--- src/rtl/cpu7_exc_ctl_pkg.sv ---
//============================================================================
// Module      : cpu7_exc_ctl_pkg
// Description : Exception codes and FSM encodings shared by the exception
//               control stage.
// Revision    : 1.0 - initial release
//============================================================================
`default_nettype none

package cpu7_exc_ctl_pkg;

    localparam logic [5:0] ECODE_INT = 6'h00;
    localparam logic [5:0] ECODE_ALE = 6'h09;
    localparam logic [5:0] ECODE_SYS = 6'h0B;
    localparam logic [5:0] ECODE_BRK = 6'h0C;
    localparam logic [5:0] ECODE_INE = 6'h0D;

    typedef enum logic [1:0] {
        ST_IDLE  = 2'd0,
        ST_REDIR = 2'd1,
        ST_DRAIN = 2'd2
    } exc_state_e;

endpackage

`default_nettype wire

--- src/rtl/cpu7_exc_ctl_if.sv ---
//============================================================================
// Module      : cpu7_exc_ctl_if
// Description : Pipeline/CSR/IFU signals seen by the exception control stage.
// Revision    : 1.0 - initial release
//============================================================================
`default_nettype none

interface cpu7_exc_ctl_if #(
    parameter int GRLEN = 32
);
    logic             csr_ecl_timer_intr;
    logic             csr_ecl_crmd_ie;
    logic [GRLEN-1:0] csr_eentry;
    logic [GRLEN-1:0] csr_era;
    logic             valid_e;
    logic [GRLEN-1:0] pc_e;
    logic             ine_e;
    logic             sys_e;
    logic             brk_e;
    logic             ale_e;
    logic             ertn_e;
    logic [GRLEN-1:0] lsu_addr_e;
    logic             ifu_exu_redirect_ack;
    logic             exu_ifu_except;
    logic [5:0]       ecl_csr_exccode_e;
    logic [GRLEN-1:0] ecl_csr_badv_e;
    logic             ecl_csr_ertn_e;
    logic             exu_ifu_redirect;
    logic [GRLEN-1:0] exu_ifu_redirect_pc;
    logic             ecl_kill_e;

    // master: pipeline/CSR/IFU environment; slave: the exception controller
    modport master (
        output csr_ecl_timer_intr, csr_ecl_crmd_ie, csr_eentry, csr_era,
               valid_e, pc_e, ine_e, sys_e, brk_e, ale_e, ertn_e,
               lsu_addr_e, ifu_exu_redirect_ack,
        input  exu_ifu_except, ecl_csr_exccode_e, ecl_csr_badv_e,
               ecl_csr_ertn_e, exu_ifu_redirect, exu_ifu_redirect_pc,
               ecl_kill_e
    );

    modport slave (
        input  csr_ecl_timer_intr, csr_ecl_crmd_ie, csr_eentry, csr_era,
               valid_e, pc_e, ine_e, sys_e, brk_e, ale_e, ertn_e,
               lsu_addr_e, ifu_exu_redirect_ack,
        output exu_ifu_except, ecl_csr_exccode_e, ecl_csr_badv_e,
               ecl_csr_ertn_e, exu_ifu_redirect, exu_ifu_redirect_pc,
               ecl_kill_e
    );

endinterface

`default_nettype wire

--- src/rtl/cpu7_sync_ff.sv ---
//============================================================================
// Module      : cpu7_sync_ff
// Description : Parameterised-depth flop synchronizer for async level inputs.
// Revision    : 1.0 - initial release
//============================================================================
`default_nettype none

module cpu7_sync_ff #(
    parameter int STAGES = 2
) (
    input  wire logic clk,
    input  wire logic resetn,
    input  wire logic d,
    output logic      q
);

    logic [STAGES-1:0] sync_q;
    logic [STAGES-1:0] sync_d;

    always_comb begin
        sync_d = {sync_q[STAGES-2:0], d};
    end

    always_ff @(posedge clk or negedge resetn) begin
        if (!resetn) begin
            sync_q <= '0;
        end else begin
            sync_q <= sync_d;
        end
    end

    assign q = sync_q[STAGES-1];

endmodule

`default_nettype wire

--- src/rtl/cpu7_exc_ctl.sv ---
//============================================================================
// Module      : cpu7_exc_ctl
// Description : Arbitrates exceptions, interrupts and ERTN into CSR event
//               pulses and owns the IFU redirect / pipeline-kill window.
//               Define CPU7_EXC_CNT_EN to add exc_cnt/int_cnt event counters.
// Revision    : 1.0 - initial release
//============================================================================
`default_nettype none

module cpu7_exc_ctl
    import cpu7_exc_ctl_pkg::*;
#(
    parameter int GRLEN       = 32,
    parameter int SYNC_STAGES = 2,
    parameter int DRAIN_CYC   = 2
) (
    input  wire logic     clk,
    input  wire logic     resetn,
    input  wire logic     ext_intr,
    cpu7_exc_ctl_if.slave bus
`ifdef CPU7_EXC_CNT_EN
    ,
    output logic [31:0]   exc_cnt,
    output logic [31:0]   int_cnt
`endif
);

    localparam logic [3:0] DRAIN_LOAD = 4'(DRAIN_CYC - 1);

    logic             ext_sync;
    logic             int_pend;
    logic             exc_req;
    logic             event_fire;
    logic             take_exc;
    logic             take_ertn;
    logic [5:0]       exc_code;
    logic [GRLEN-1:0] event_target;

    exc_state_e       state_q, state_d;
    logic [3:0]       cnt_q, cnt_d;
    logic [GRLEN-1:0] target_q, target_d;
    logic             redirect_q, redirect_d;
    logic             kill_q, kill_d;

    cpu7_sync_ff #(
        .STAGES (SYNC_STAGES)
    ) u_ext_sync (
        .clk    (clk),
        .resetn (resetn),
        .d      (ext_intr),
        .q      (ext_sync)
    );

    assign int_pend = bus.csr_ecl_crmd_ie & (bus.csr_ecl_timer_intr | ext_sync);
    assign exc_req  = int_pend | bus.ine_e | bus.sys_e | bus.brk_e | bus.ale_e;

    // Gating with resetn keeps the combinational event outputs low while reset is held
    assign event_fire = resetn & (state_q == ST_IDLE) & bus.valid_e
                      & (exc_req | bus.ertn_e);
    assign take_exc   = event_fire & exc_req;
    assign take_ertn  = event_fire & ~exc_req;

    always_comb begin
        exc_code = ECODE_INT;
        if (int_pend)       exc_code = ECODE_INT;
        else if (bus.ine_e) exc_code = ECODE_INE;
        else if (bus.sys_e) exc_code = ECODE_SYS;
        else if (bus.brk_e) exc_code = ECODE_BRK;
        else if (bus.ale_e) exc_code = ECODE_ALE;
    end

    assign event_target = take_exc ? bus.csr_eentry : bus.csr_era;

    always_comb begin
        state_d  = state_q;
        cnt_d    = cnt_q;
        target_d = target_q;
        case (state_q)
            ST_IDLE: begin
                if (event_fire) begin
                    target_d = event_target;
                    if (bus.ifu_exu_redirect_ack) begin
                        state_d = ST_DRAIN;
                        cnt_d   = DRAIN_LOAD;
                    end else begin
                        state_d = ST_REDIR;
                    end
                end
            end
            ST_REDIR: begin
                if (bus.ifu_exu_redirect_ack) begin
                    state_d = ST_DRAIN;
                    cnt_d   = DRAIN_LOAD;
                end
            end
            ST_DRAIN: begin
                if (cnt_q == 4'd0) begin
                    state_d = ST_IDLE;
                end else begin
                    cnt_d = cnt_q - 4'd1;
                end
            end
            default: begin
                state_d = ST_IDLE;
                cnt_d   = 4'd0;
            end
        endcase
        redirect_d = (state_d == ST_REDIR);
        kill_d     = (state_d != ST_IDLE);
    end

    always_ff @(posedge clk or negedge resetn) begin
        if (!resetn) begin
            state_q    <= ST_IDLE;
            cnt_q      <= 4'd0;
            target_q   <= '0;
            redirect_q <= 1'b0;
            kill_q     <= 1'b0;
        end else begin
            state_q    <= state_d;
            cnt_q      <= cnt_d;
            target_q   <= target_d;
            redirect_q <= redirect_d;
            kill_q     <= kill_d;
        end
    end

    assign bus.exu_ifu_except      = take_exc;
    assign bus.ecl_csr_ertn_e      = take_ertn;
    assign bus.ecl_csr_exccode_e   = take_exc ? exc_code : 6'h00;
    assign bus.ecl_csr_badv_e      = !take_exc ? '0
                                   : (exc_code == ECODE_ALE) ? bus.lsu_addr_e : bus.pc_e;
    assign bus.exu_ifu_redirect    = event_fire | redirect_q;
    assign bus.exu_ifu_redirect_pc = event_fire ? event_target : target_q;
    assign bus.ecl_kill_e          = kill_q;

`ifdef CPU7_EXC_CNT_EN
    logic [31:0] exc_cnt_q, exc_cnt_d;
    logic [31:0] int_cnt_q, int_cnt_d;

    always_comb begin
        exc_cnt_d = exc_cnt_q;
        int_cnt_d = int_cnt_q;
        if (take_exc) begin
            exc_cnt_d = exc_cnt_q + 32'd1;
            if (exc_code == ECODE_INT) begin
                int_cnt_d = int_cnt_q + 32'd1;
            end
        end
    end

    always_ff @(posedge clk or negedge resetn) begin
        if (!resetn) begin
            exc_cnt_q <= 32'd0;
            int_cnt_q <= 32'd0;
        end else begin
            exc_cnt_q <= exc_cnt_d;
            int_cnt_q <= int_cnt_d;
        end
    end

    assign exc_cnt = exc_cnt_q;
    assign int_cnt = int_cnt_q;
`endif

endmodule

`default_nettype wire

--- src/flat_wrapper.sv ---
// flat-port wrapper written by rule: the top's interface ports become plain ports
module cpu7_exc_ctl_flat import cpu7_exc_ctl_pkg::*;
#(
    parameter int GRLEN       = 32,
    parameter int SYNC_STAGES = 2,
    parameter int DRAIN_CYC   = 2
)
  (clk, resetn, ext_intr, bus_csr_ecl_timer_intr, bus_csr_ecl_crmd_ie, bus_csr_eentry, bus_csr_era, bus_valid_e, bus_pc_e, bus_ine_e, bus_sys_e, bus_brk_e, bus_ale_e, bus_ertn_e, bus_lsu_addr_e, bus_ifu_exu_redirect_ack, bus_exu_ifu_except, bus_ecl_csr_exccode_e, bus_ecl_csr_badv_e, bus_ecl_csr_ertn_e, bus_exu_ifu_redirect, bus_exu_ifu_redirect_pc, bus_ecl_kill_e);
  cpu7_exc_ctl_if #(.GRLEN(GRLEN)) bus_i ();
  input  wire logic clk;
  input  wire logic resetn;
  input  wire logic ext_intr;
  input wire logic [$bits(bus_i.csr_ecl_timer_intr)-1:0] bus_csr_ecl_timer_intr;
  input wire logic [$bits(bus_i.csr_ecl_crmd_ie)-1:0] bus_csr_ecl_crmd_ie;
  input wire logic [$bits(bus_i.csr_eentry)-1:0] bus_csr_eentry;
  input wire logic [$bits(bus_i.csr_era)-1:0] bus_csr_era;
  input wire logic [$bits(bus_i.valid_e)-1:0] bus_valid_e;
  input wire logic [$bits(bus_i.pc_e)-1:0] bus_pc_e;
  input wire logic [$bits(bus_i.ine_e)-1:0] bus_ine_e;
  input wire logic [$bits(bus_i.sys_e)-1:0] bus_sys_e;
  input wire logic [$bits(bus_i.brk_e)-1:0] bus_brk_e;
  input wire logic [$bits(bus_i.ale_e)-1:0] bus_ale_e;
  input wire logic [$bits(bus_i.ertn_e)-1:0] bus_ertn_e;
  input wire logic [$bits(bus_i.lsu_addr_e)-1:0] bus_lsu_addr_e;
  input wire logic [$bits(bus_i.ifu_exu_redirect_ack)-1:0] bus_ifu_exu_redirect_ack;
  output wire logic [$bits(bus_i.exu_ifu_except)-1:0] bus_exu_ifu_except;
  output wire logic [$bits(bus_i.ecl_csr_exccode_e)-1:0] bus_ecl_csr_exccode_e;
  output wire logic [$bits(bus_i.ecl_csr_badv_e)-1:0] bus_ecl_csr_badv_e;
  output wire logic [$bits(bus_i.ecl_csr_ertn_e)-1:0] bus_ecl_csr_ertn_e;
  output wire logic [$bits(bus_i.exu_ifu_redirect)-1:0] bus_exu_ifu_redirect;
  output wire logic [$bits(bus_i.exu_ifu_redirect_pc)-1:0] bus_exu_ifu_redirect_pc;
  output wire logic [$bits(bus_i.ecl_kill_e)-1:0] bus_ecl_kill_e;
  assign bus_i.csr_ecl_timer_intr = bus_csr_ecl_timer_intr;
  assign bus_i.csr_ecl_crmd_ie = bus_csr_ecl_crmd_ie;
  assign bus_i.csr_eentry = bus_csr_eentry;
  assign bus_i.csr_era = bus_csr_era;
  assign bus_i.valid_e = bus_valid_e;
  assign bus_i.pc_e = bus_pc_e;
  assign bus_i.ine_e = bus_ine_e;
  assign bus_i.sys_e = bus_sys_e;
  assign bus_i.brk_e = bus_brk_e;
  assign bus_i.ale_e = bus_ale_e;
  assign bus_i.ertn_e = bus_ertn_e;
  assign bus_i.lsu_addr_e = bus_lsu_addr_e;
  assign bus_i.ifu_exu_redirect_ack = bus_ifu_exu_redirect_ack;
  assign bus_exu_ifu_except = bus_i.exu_ifu_except;
  assign bus_ecl_csr_exccode_e = bus_i.ecl_csr_exccode_e;
  assign bus_ecl_csr_badv_e = bus_i.ecl_csr_badv_e;
  assign bus_ecl_csr_ertn_e = bus_i.ecl_csr_ertn_e;
  assign bus_exu_ifu_redirect = bus_i.exu_ifu_redirect;
  assign bus_exu_ifu_redirect_pc = bus_i.exu_ifu_redirect_pc;
  assign bus_ecl_kill_e = bus_i.ecl_kill_e;
  cpu7_exc_ctl #(.GRLEN(GRLEN), .SYNC_STAGES(SYNC_STAGES), .DRAIN_CYC(DRAIN_CYC)) u_core (.clk(clk), .resetn(resetn), .ext_intr(ext_intr), .bus(bus_i));
endmodule
--- config.mk ---
export PLATFORM = asap7
export DESIGN_NAME = cpu7_exc_ctl_flat
export DESIGN_NICKNAME = d
export VERILOG_FILES = /design/src/rtl/cpu7_exc_ctl_pkg.sv /design/src/rtl/cpu7_exc_ctl_if.sv /design/src/rtl/cpu7_sync_ff.sv /design/src/rtl/cpu7_exc_ctl.sv /design/src/flat_wrapper.sv
export SDC_FILE = /design/constraint.sdc
export NUM_CORES = 1
export LEC_CHECK = 0
export BUFFER_PORTS_ARGS = -buffer_cell BUFx3_ASAP7_75t_R
export CAP_MARGIN = 30
export CORE_MARGIN = 1.2
export CORE_UTILIZATION = 45
export CORNER = WC
export CTS_BUF_LIST = BUFx8_ASAP7_75t_R
export CTS_CLUSTER_SIZE = 40
export DETAILED_ROUTE_END_ITERATION = 10
export PLACE_DENSITY = 0.81
export SLEW_MARGIN = 20
export SYNTH_ARGS = -nofsm -noshare
export SYNTH_HDL_FRONTEND = slang
export SYNTH_SLANG_ARGS = --single-unit
--- constraint.sdc ---
# times in ps, capacitances in fF
create_clock -name clk -period 785 [get_ports clk]
set_input_delay 196.25 -clock clk [delete_from_list [all_inputs] [get_ports clk]]
set_output_delay 196.25 -clock clk [all_outputs]
set_load 1 [all_outputs]
# Word level (Yosys, flattened, before mapping)
# Index checks and enable logic that the tools add are counted.
dict set report word_totals {
  input_bits 140
  reg_bits 42
  elab_cells 50
  out_inout_bits 74
}
dict set report op_classes {
  addsub 1
  n_reduce_logical 4
  n_eq_ne 6
  n_mux 19
  bitwise 14
}
# cell count
set op_table {}
lappend op_table {{$mux W32} 4}
lappend op_table {{$mux W6} 5}
lappend op_table {{$mux W4} 4}
lappend op_table {{$pmux W4 S3} 1}
lappend op_table {{$mux W2} 4}
lappend op_table {{$or A1 B1 Y1} 7}
lappend op_table {{$and A1 B1 Y1} 6}
lappend op_table {{$eq A6 B4 Y1 const B} 1}
lappend op_table {{$pmux W2 S3} 1}
lappend op_table {{$eq A2 B1 Y1 const B} 2}
lappend op_table {{$logic_not A4 Y1} 1}
lappend op_table {{$sub A4 B1 Y4 const B} 1}
lappend op_table {{$eq A2 B2 Y1 const B} 1}
lappend op_table {{$logic_not A2 Y1} 1}
lappend op_table {{$ne A2 B1 Y1 const B} 1}
lappend op_table {{$ne A2 B2 Y1 const B} 1}
lappend op_table {{$reduce_and A2 Y1} 1}
lappend op_table {{$reduce_bool A2 Y1} 1}
lappend op_table {{$not A1 Y1} 1}

# Logic depth before layout (Yosys ltp)
# Gate-level depths: netlist of run 1.
dict set report depth {
  depth_word 11
  ltp_mapped 8
  ltp_nobuf 6
}

# Hierarchy
# From an unflattened synthesis of run 1, not the netlist that was laid out.
dict set report hier_totals {
  hier_cells 387
  hier_area_um2 47.356
}
# module seq_area_each_um2 area_per_inst_um2 cells_each n_inst
set by_module_without_submodules {}
lappend by_module_without_submodules {cpu7_exc_ctl 14.784 46.408 382 1}
lappend by_module_without_submodules {cpu7_sync_ff 0.758 0.948 5 1}

# Worst setup path before layout of run 1
# OpenSTA, ideal clock, no wires.
dict set report synth_timing {
  path_kind {input port to output port}
  start {input port bus_sys_e}
  end {output port bus_exu_ifu_redirect_pc[10]}
  t_arrival_ps 495.2
  path_stages 7
  path_slack_ps 93.5
  path_buffers 1
  required_ps 588.8
  path_cell_list {OR2x2 OR3x1 OAI21x1 INVx2 BUFx2 OR3x1 OA21x2}
}
dict set report synth_via {
  elab_chain_len 8
}
# item line
set synth_rtl {}
lappend synth_rtl {{start: declaration} flat_wrapper.sv:20} ;# input wire logic [$bits(bus_i.sys_e)-1:0] bus_sys_e;
lappend synth_rtl {{$or A1 B1 Y1 * (3 in series)} cpu7_exc_ctl.sv:55} ;# assign exc_req = int_pend | bus.ine_e | bus.sys_e | bus.brk_e | bus.ale_e;
lappend synth_rtl {{$or A1 B1 Y1} cpu7_exc_ctl.sv:59} ;# & (exc_req | bus.ertn_e);
lappend synth_rtl {{$and A1 B1 Y1} cpu7_exc_ctl.sv:59}
lappend synth_rtl {{$and A1 B1 Y1} cpu7_exc_ctl.sv:60} ;# assign take_exc = event_fire & exc_req;
lappend synth_rtl {{$mux W32} cpu7_exc_ctl.sv:72} ;# assign event_target = take_exc ? bus.csr_eentry : bus.csr_era;
lappend synth_rtl {{$mux W32 *} cpu7_exc_ctl.sv:134} ;# assign bus.exu_ifu_redirect_pc = event_fire ? event_target : target_q;
lappend synth_rtl {{end: declaration} flat_wrapper.sv:31} ;# output wire logic [$bits(bus_i.exu_ifu_redirect_pc)-1:0] bus_exu_ifu_redirect_pc;
# Mark *: on every way between the ends. The rest lies on a longest branch, timed or not.

# Worst setup path in the final report of run 1
dict set report layout_timing {
  start {input port bus_sys_e}
  end {output port bus_exu_ifu_redirect_pc[14]}
}
# The elaborated chain is that of the path after synthesis.

==> reports/summary.txt, run 1 <==
Crit Path Class - primary input to primary output
critical path depth - 8
post-CTS sizing - 0
P per Cell Area - 4595 nW/um^2
r2r endpoint - u_core.target_q[17]
Hold WC Path Type - register to register
cell family with most CP delay - buffers and inverters
die area - 158.0 um^2
CP Cell Sequence - BUFx3 -> OR2x2 -> OR3x1 -> OAI21x1 -> BUFx5 -> OA211x2 -> AO21x1 -> BUFx3
Slew headroom - 41.86%
Port Buf Inserts - 211
register bit total from synthesis - 41
M4 Wirelength - 158 um
run status - complete, no violations
setup TNS - 0 ps
CP arrival - 552 ps
Sw Share - 31.11%
Cell Area, Synth - 46.54 um^2
Yosys cell types - 26
maximum clock path buffer count - 2
Post-DP HPWL - 1.131 mm
WP buf/inv - 3
total CTS buffers - 5
Clock Sinks - 41
CP peak stage delay - 85 ps
Post-CTS Setup Inserts - 0
core area - 100.9 um^2
commonest non-fill, non-tap cell in the layout - BUFx3
vias per cell - 6.456
# DRC - 0
row count - 37
Final Cycle Share - 95.26%
Hold Fails Final Rpt - 0
Clk network pwr share - 10.9%
CTS tree - built
worst hold path cell count - 1
Starting Density - 46.13%
Tmin final - 747.8 ps
Avg WL per Cell - 1.966 um
Mean Syn Cell Area - 0.1215 um^2
M3 wire len - 619 um
CP startpoint kind - primary input
io pins - 214
Max Cap Viol - 0
Die Wd - 12.57 um
clock root buffer - BUFx8
Die Span Y - 12.57 um
worst min-delay path startpoint - u_core.u_ext_sync.sync_q[0]
commonest cells after routing, fill and taps aside - BUFx3, OA21x2, AND2x2
Ys Warns - 1
Routed Antenna Nets - 0
Comb pwr share - 59.2%
unrepaired setup endpoints after global routing - false
number of global-route vias before repair - 4,454
max frequency - 1.337 GHz
GRT Resource Usage Total - 10.23%
element type at the critical path end - primary output
data required time of the worst path - 589 ps
DRT Wirelength - 1.372 mm
CP max stage cell - BUFx5
Reg power frac - 29.9%
clock latency on the worst-skew pair - 68 ps
Reg2Reg Depth - 5
DRT iter0 DRCs - 91
fraction of layout cells with a size suffix above 1 - 64.74%
WL M2 - 444 um
grt ovf - 0
cells after synthesis - 383
GPL Wtd Cong - 0.5835
Max Transition Viols Final - 0
clock skew - 3.824 ps
H-tree Lvls - 2
cell mode on critical path - BUFx3
first-pass GRT wire length - 2.140 mm
internal reg-to-reg setup slack - 351 ps
vias post-DR - 4,506
pin count of the biggest net entering global routing - 62
worst reg2reg startpoint - u_core.state_q[0]
Worst-path clk slew - 23 ps
CP Max Fanout - 61
switching power - 98.50 uW
Seq/Total Area, Yosys - 33.40%
Worst Hold Slack - 70.16 ps
Max VDD drop - 2.256 mV
Cell Int Power - 217.2 uW
Worst Max-Slew Pin Slew - 186.1 ps
first-pass iteration count of the detailed router - 4
Leak - 901.5 nW
nets@finish - 763
# diodes - 0
WHS Endpoint - u_core.u_ext_sync.sync_q[1]
Post-CTS Hold Buffers - 0
Synth-to-Final Area Change - 48.06%
Final setup viols - 0
area by class of cell:
| cell class | count | area (um^2) |
|---|---|---|
| clock buffers | 5 | 0.8748 |
| multi-input cells | 291 | 27.56 |
| well taps | 74 | 2.158 |
| tie cells | 43 | 1.881 |
| repair buffers | 227 | 20.05 |
| inverters | 14 | 0.6415 |
| clock inverters | 3 | 0.2041 |
| flip-flops and latches | 41 | 15.54 |
| fillers | 573 | 31.97 |
kinds of logic (layout without fill, tap and decap cells):
logic type | count (synthesis) | after routing | share of synthesized area (%)
buffers and inverters | 49 | 249 | 7.206
other | 2 | 43 | 0.1880
AOI/OAI and AO/OA | 116 | 116 | 26.07
DFF | 41 | 41 | 33.40
and+or+nand+nor | 175 | 175 | 33.15
sequential cells by signal (all words and copies together), names as in the netlist:
| signal | count |
|---|---|
| u_core.target_q | 32 |
| u_core.u_ext_sync.sync_q | 2 |
| u_core.bus.ecl_kill_e | 1 |
| u_core.cnt_q | 4 |
| u_core.state_q | 2 |
per-layer routing:
| metal | part of all wire, % | vias to the layer above | track usage, % |
|---|---|---|---|
| M2 | 32 | 2256 | 20.53 |
| M4 | 12 | 153 | 4.101 |
| M3 | 45 | 359 | 19.38 |
| M5 | 11 | 0 | 6.474 |
| M7 | 0 | - | 0 |
| M6 | 0 | 0 | 0 |
| M1 | - | 1738 | - |
power groups by stage:
stage               registers, mW  logic [mW]  clock network (mW)
floorplan                  0.0942       0.127                   0
global placement           0.0955       0.185                   0
detailed placement         0.0957       0.187                   0
CTS                        0.0947       0.188              0.0348
global route               0.0957       0.196              0.0366
finish                     0.0945       0.188              0.0345
worst max-delay path by stage:
stage                                             end  startpoint  slack [ps]
after floorplan           bus_exu_ifu_redirect_pc[10]   bus_sys_e          94
after global placement     bus_exu_ifu_redirect_pc[0]      resetn          37
after detailed placement  bus_exu_ifu_redirect_pc[14]      resetn          34
after CTS                 bus_exu_ifu_redirect_pc[14]      resetn          31
after global routing      bus_exu_ifu_redirect_pc[14]   bus_sys_e          21
final                     bus_exu_ifu_redirect_pc[14]   bus_sys_e          37
synthesized netlist by cell type:
library cell | n | area, um^2
NOR2x1 | 30 | 2.624
INVx1 | 13 | 0.5686
BUFx2 | 25 | 1.823
AOI21x1 | 2 | 0.2333
AO32x1 | 1 | 0.1166
OA21x2 | 93 | 9.492
AND2x2 | 68 | 5.949
TIEHIx1 | 1 | 0.04374
OA211x2 | 3 | 0.3499
DFFASRHQNx1 | 41 | 15.54
AND3x1 | 32 | 2.799
AO21x1 | 9 | 0.7873
NAND2x1 | 6 | 0.5249
OR2x2 | 2 | 0.1750
BUFx3 | 9 | 0.7873
INVx2 | 1 | 0.05832
AND4x1 | 3 | 0.3062
TIELOx1 | 1 | 0.04374
BUFx4f | 1 | 0.1166
AO222x2 | 1 | 0.1750
OR4x1 | 3 | 0.3062
OR3x1 | 30 | 2.624
AOI22x1 | 2 | 0.2916
OAI21x1 | 4 | 0.4666
AND5x1 | 1 | 0.1166
OA31x2 | 1 | 0.2187
metrics by stage:
step	utilization [%]	setup slack, ps	power, mW	area, um^2	cells
finish	68.30	37.21	0.3166	68.91	698
global route	68.30	21.39	0.3284	68.91	698
CTS	68.30	31.48	0.3177	68.91	698
detailed placement	67.24	33.55	0.2830	67.83	690
global placement	67.24	36.94	0.2809	67.83	690
floorplan	-	93.51	0.2214	48.33	424
No activity file was read; power rests on OpenSTA's default activity.
==> run 2: changes to the inputs <==
Settings changed: ABC_AREA set to 1, PLACE_DENSITY 0.81 to 0.79.
==> reports/summary.txt, run 2 <==
first-pass iteration count of the detailed router - 3 (-1)
fillcell total - 649 (+13%)
cells after synthesis - 404 (+5.5%)
Starting Density - 45.96% (-0.17 points)
WL M2 - 441 um (-0.68%)
Die Span Y - 13.10 um (+4.2%)
Worst Max-Slew Pin Slew - 184.7 ps (-1.411 ps)
clock root buffer - BUFx8
top-count cell post-synth - OAI21x1
Seq/Total Area, Yosys - 30.19% (-3.2 points)
post-synthesis simple-gate area fraction - 12.63% (-21 points)
Avg WL per Cell - 1.923 um (-2.2%)
Leak - 872.3 nW (-3.2%)
Mean Syn Cell Area - 0.1274 um^2 (+4.9%)
max reg flops - 32 (unchanged)
Tmin final - 736.7 ps (-11.10 ps)
Design Power - 312.0 uW (-1.5%)
Max Transition Viols Final - 0 (unchanged)
final core occ - 65.98% (-2.3 points)
Port Buf Inserts - 211 (unchanged)
Sequential Area - 15.54 um^2 (unchanged)
post-CTS sizing - 0 (unchanged)
H-tree Lvls - 2 (unchanged)
run status - complete, no violations
grt ovf - 0 (unchanged)
Cell Area, Synth - 51.48 um^2 (+11%)
top cell type's share of synthesized area - 36.70% (+3.3 points)
CP Max Fanout - 31 (-49%)
Adder-Cell Fraction of Synth Area - 0% (unchanged)
GPL Wtd Cong - 0.5476 (-6.2%)
total CTS buffers - 5 (unchanged)
Multi-input gate area - 30.40 um^2 (+10%)
first-pass GRT wire length - 2.162 mm (+1.0%)
GRT Resource Usage Total - 9.722% (-0.51 points)
die area - 171.5 um^2 (+8.5%)
commonest cells after routing, fill and taps aside - BUFx3, OAI21x1, INVx1
# DRC - 0 (unchanged)
fraction of layout cells with a size suffix above 1 - 38.49% (-26 points)
CP startpoint kind - primary input
core area - 112.0 um^2 (+11%)
Final setup viols - 0 (unchanged)
row count - 39 (+5.4%)
clock latency on the worst-skew pair - 68 ps (about the same)
setup TNS - 0 ps (unchanged)
M4 Wirelength - 214 um (+35%)
max frequency - 1.357 GHz (+1.5%)
vias per cell - 6.292 (-2.5%)
CP arrival - 540 ps (-11 ps)
ys flop type - DFFASRHQNx1
Max Cap Viol - 0 (unchanged)
commonest non-fill, non-tap cell in the layout - BUFx3
vias post-DR - 4,562 (+1.2%)
CTS tree - built
clock skew - 3.272 ps (-0.5518 ps)
# diodes - 0 (unchanged)
Compound-Gate Fraction of Synth Area - 46.42% (+20 points)
io pins - 214 (unchanged)
Slew headroom - 42.30% (+0.44 points)
Regs by FF count - u_core.target_q (32), u_core.cnt_q (4)
Post-DP HPWL - 1.179 mm (+4.2%)
element type at the critical path end - primary output
number of global-route vias before repair - 4,413 (-0.92%)
Final Cycle Share - 93.85% (-1.4 points)
M3 wire len - 655 um (+5.8%)
Async S/R FF share, synth - 100.0% (unchanged)
register bit total from synthesis - 41 (unchanged)
Die Wd - 13.10 um (+4.2%)
P per Cell Area - 4222 nW/um^2 (-8.1%)
DRT Wirelength - 1.394 mm (+1.6%)
Synth-to-Final Area Change - 43.56%
Yosys cell types - 23 (-12%)
Ys Warns - 1 (unchanged)
unrepaired setup endpoints after global routing - false
Post-synth top cells - OAI21x1, INVx1, NAND2x1
post-synth top area cell - OAI21x1
Hold Fails Final Rpt - 0 (unchanged)
xor and xnor area share after synthesis - 0% (unchanged)
Post-CTS Hold Buffers - 0 (unchanged)
top post-synthesis cells by area - OAI21x1, DFFASRHQNx1, AOI21x1
main combinational cell family by area after synthesis - compound AO/OA/AOI/OAI gates
Routed Antenna Nets - 0 (unchanged)
data required time of the worst path - 589 ps (about the same)
Worst-path clk slew - 23 ps (about the same)
pin count of the biggest net entering global routing - 42 (-32%)
Crit Path Class - primary input to primary output
largest reg by FF count - u_core.target_q
nets@finish - 786 (+3.0%)
DRT iter0 DRCs - 80 (-12%)
Hold WC Path Type - register to register
Max VDD drop - 2.095 mV (-7.1%)
Clock Sinks - 41 (unchanged)
Post-CTS Setup Inserts - 0 (unchanged)
maximum clock path buffer count - 2 (unchanged)
==> run 2: worst paths after layout <==
path / start / endpoint / slack (ps) / depth (start not counted)
setup / recovery: bus_ine_e / bus_exu_ifu_redirect_pc[16] / 48 / 9
hold / removal: u_core.u_ext_sync.sync_q[0] / u_core.u_ext_sync.sync_q[1] / 67 / 1
min in group asynchronous: resetn / u_core.cnt_q[1] / 187 / 2
max in group asynchronous: resetn / u_core.target_q[2] / 555 / 2
setup reg to reg: u_core.state_q[1] / u_core.target_q[30] / 310 / 7
hold reg to reg: u_core.u_ext_sync.sync_q[0] / u_core.u_ext_sync.sync_q[1] / 67 / 1
==> run 2: per-layer routing <==
metal  GRT usage, %  up-vias  part of all wire, %
M4            5.380      100                   15
M6                0        0                    0
M7                0        -                    0
M3            18.90      318                   47
M2            20.52     2362                   32
M5            3.039        0                  5.9
M1                -     1782                    -
==> run 2: layout make-up <==
| type | count | share of cell area (%) |
|---|---|---|
| clock buffers | 6 | 1.420 |
| well taps | 78 | 3.078 |
| multi-input cells | 274 | 41.13 |
| inverters | 52 | 3.097 |
| flip-flops and latches | 41 | 21.03 |
| repair buffers | 229 | 27.54 |
| tie cells | 43 | 2.545 |
| clock inverters | 2 | 0.1578 |
==> run 2: stage by stage <==
step	setup slack [ps]	instance area (um^2)	hold WS, ps	cells
floorplan	144.6	53.28	67.23	445
global placement	63.42	72.74	69.38	717
detailed placement	55.29	72.74	69.07	717
CTS	54.11	73.91	67.33	725
global route	33.16	73.91	71.36	725
finish	48.31	73.91	66.86	725
==> run 2: cells by family (layout without fill, tap and decap cells) <==
family / Yosys count / count (layout)
other: 2 / 43
buffers and inverters: 87 / 289
AND/OR/NAND/NOR: 68 / 68
flip-flops: 41 / 41
AO/OA/AOI/OAI: 206 / 206
==> run 2: worst max-delay path: stages <==
cell	delay (ps)
BUFx3	26
NOR2x1	23
NAND2x1	27
OAI21x1	53
BUFx6f	73
OAI21x1	37
OAI21x1	26
OAI21x1	27
BUFx3	32
==> run 2: power breakdown <==
part / internal [mW] / switching [mW]
Sequential: 0.0824 / 0.0223
Clock: 0.0209 / 0.0165
Combinational: 0.0833 / 0.0857
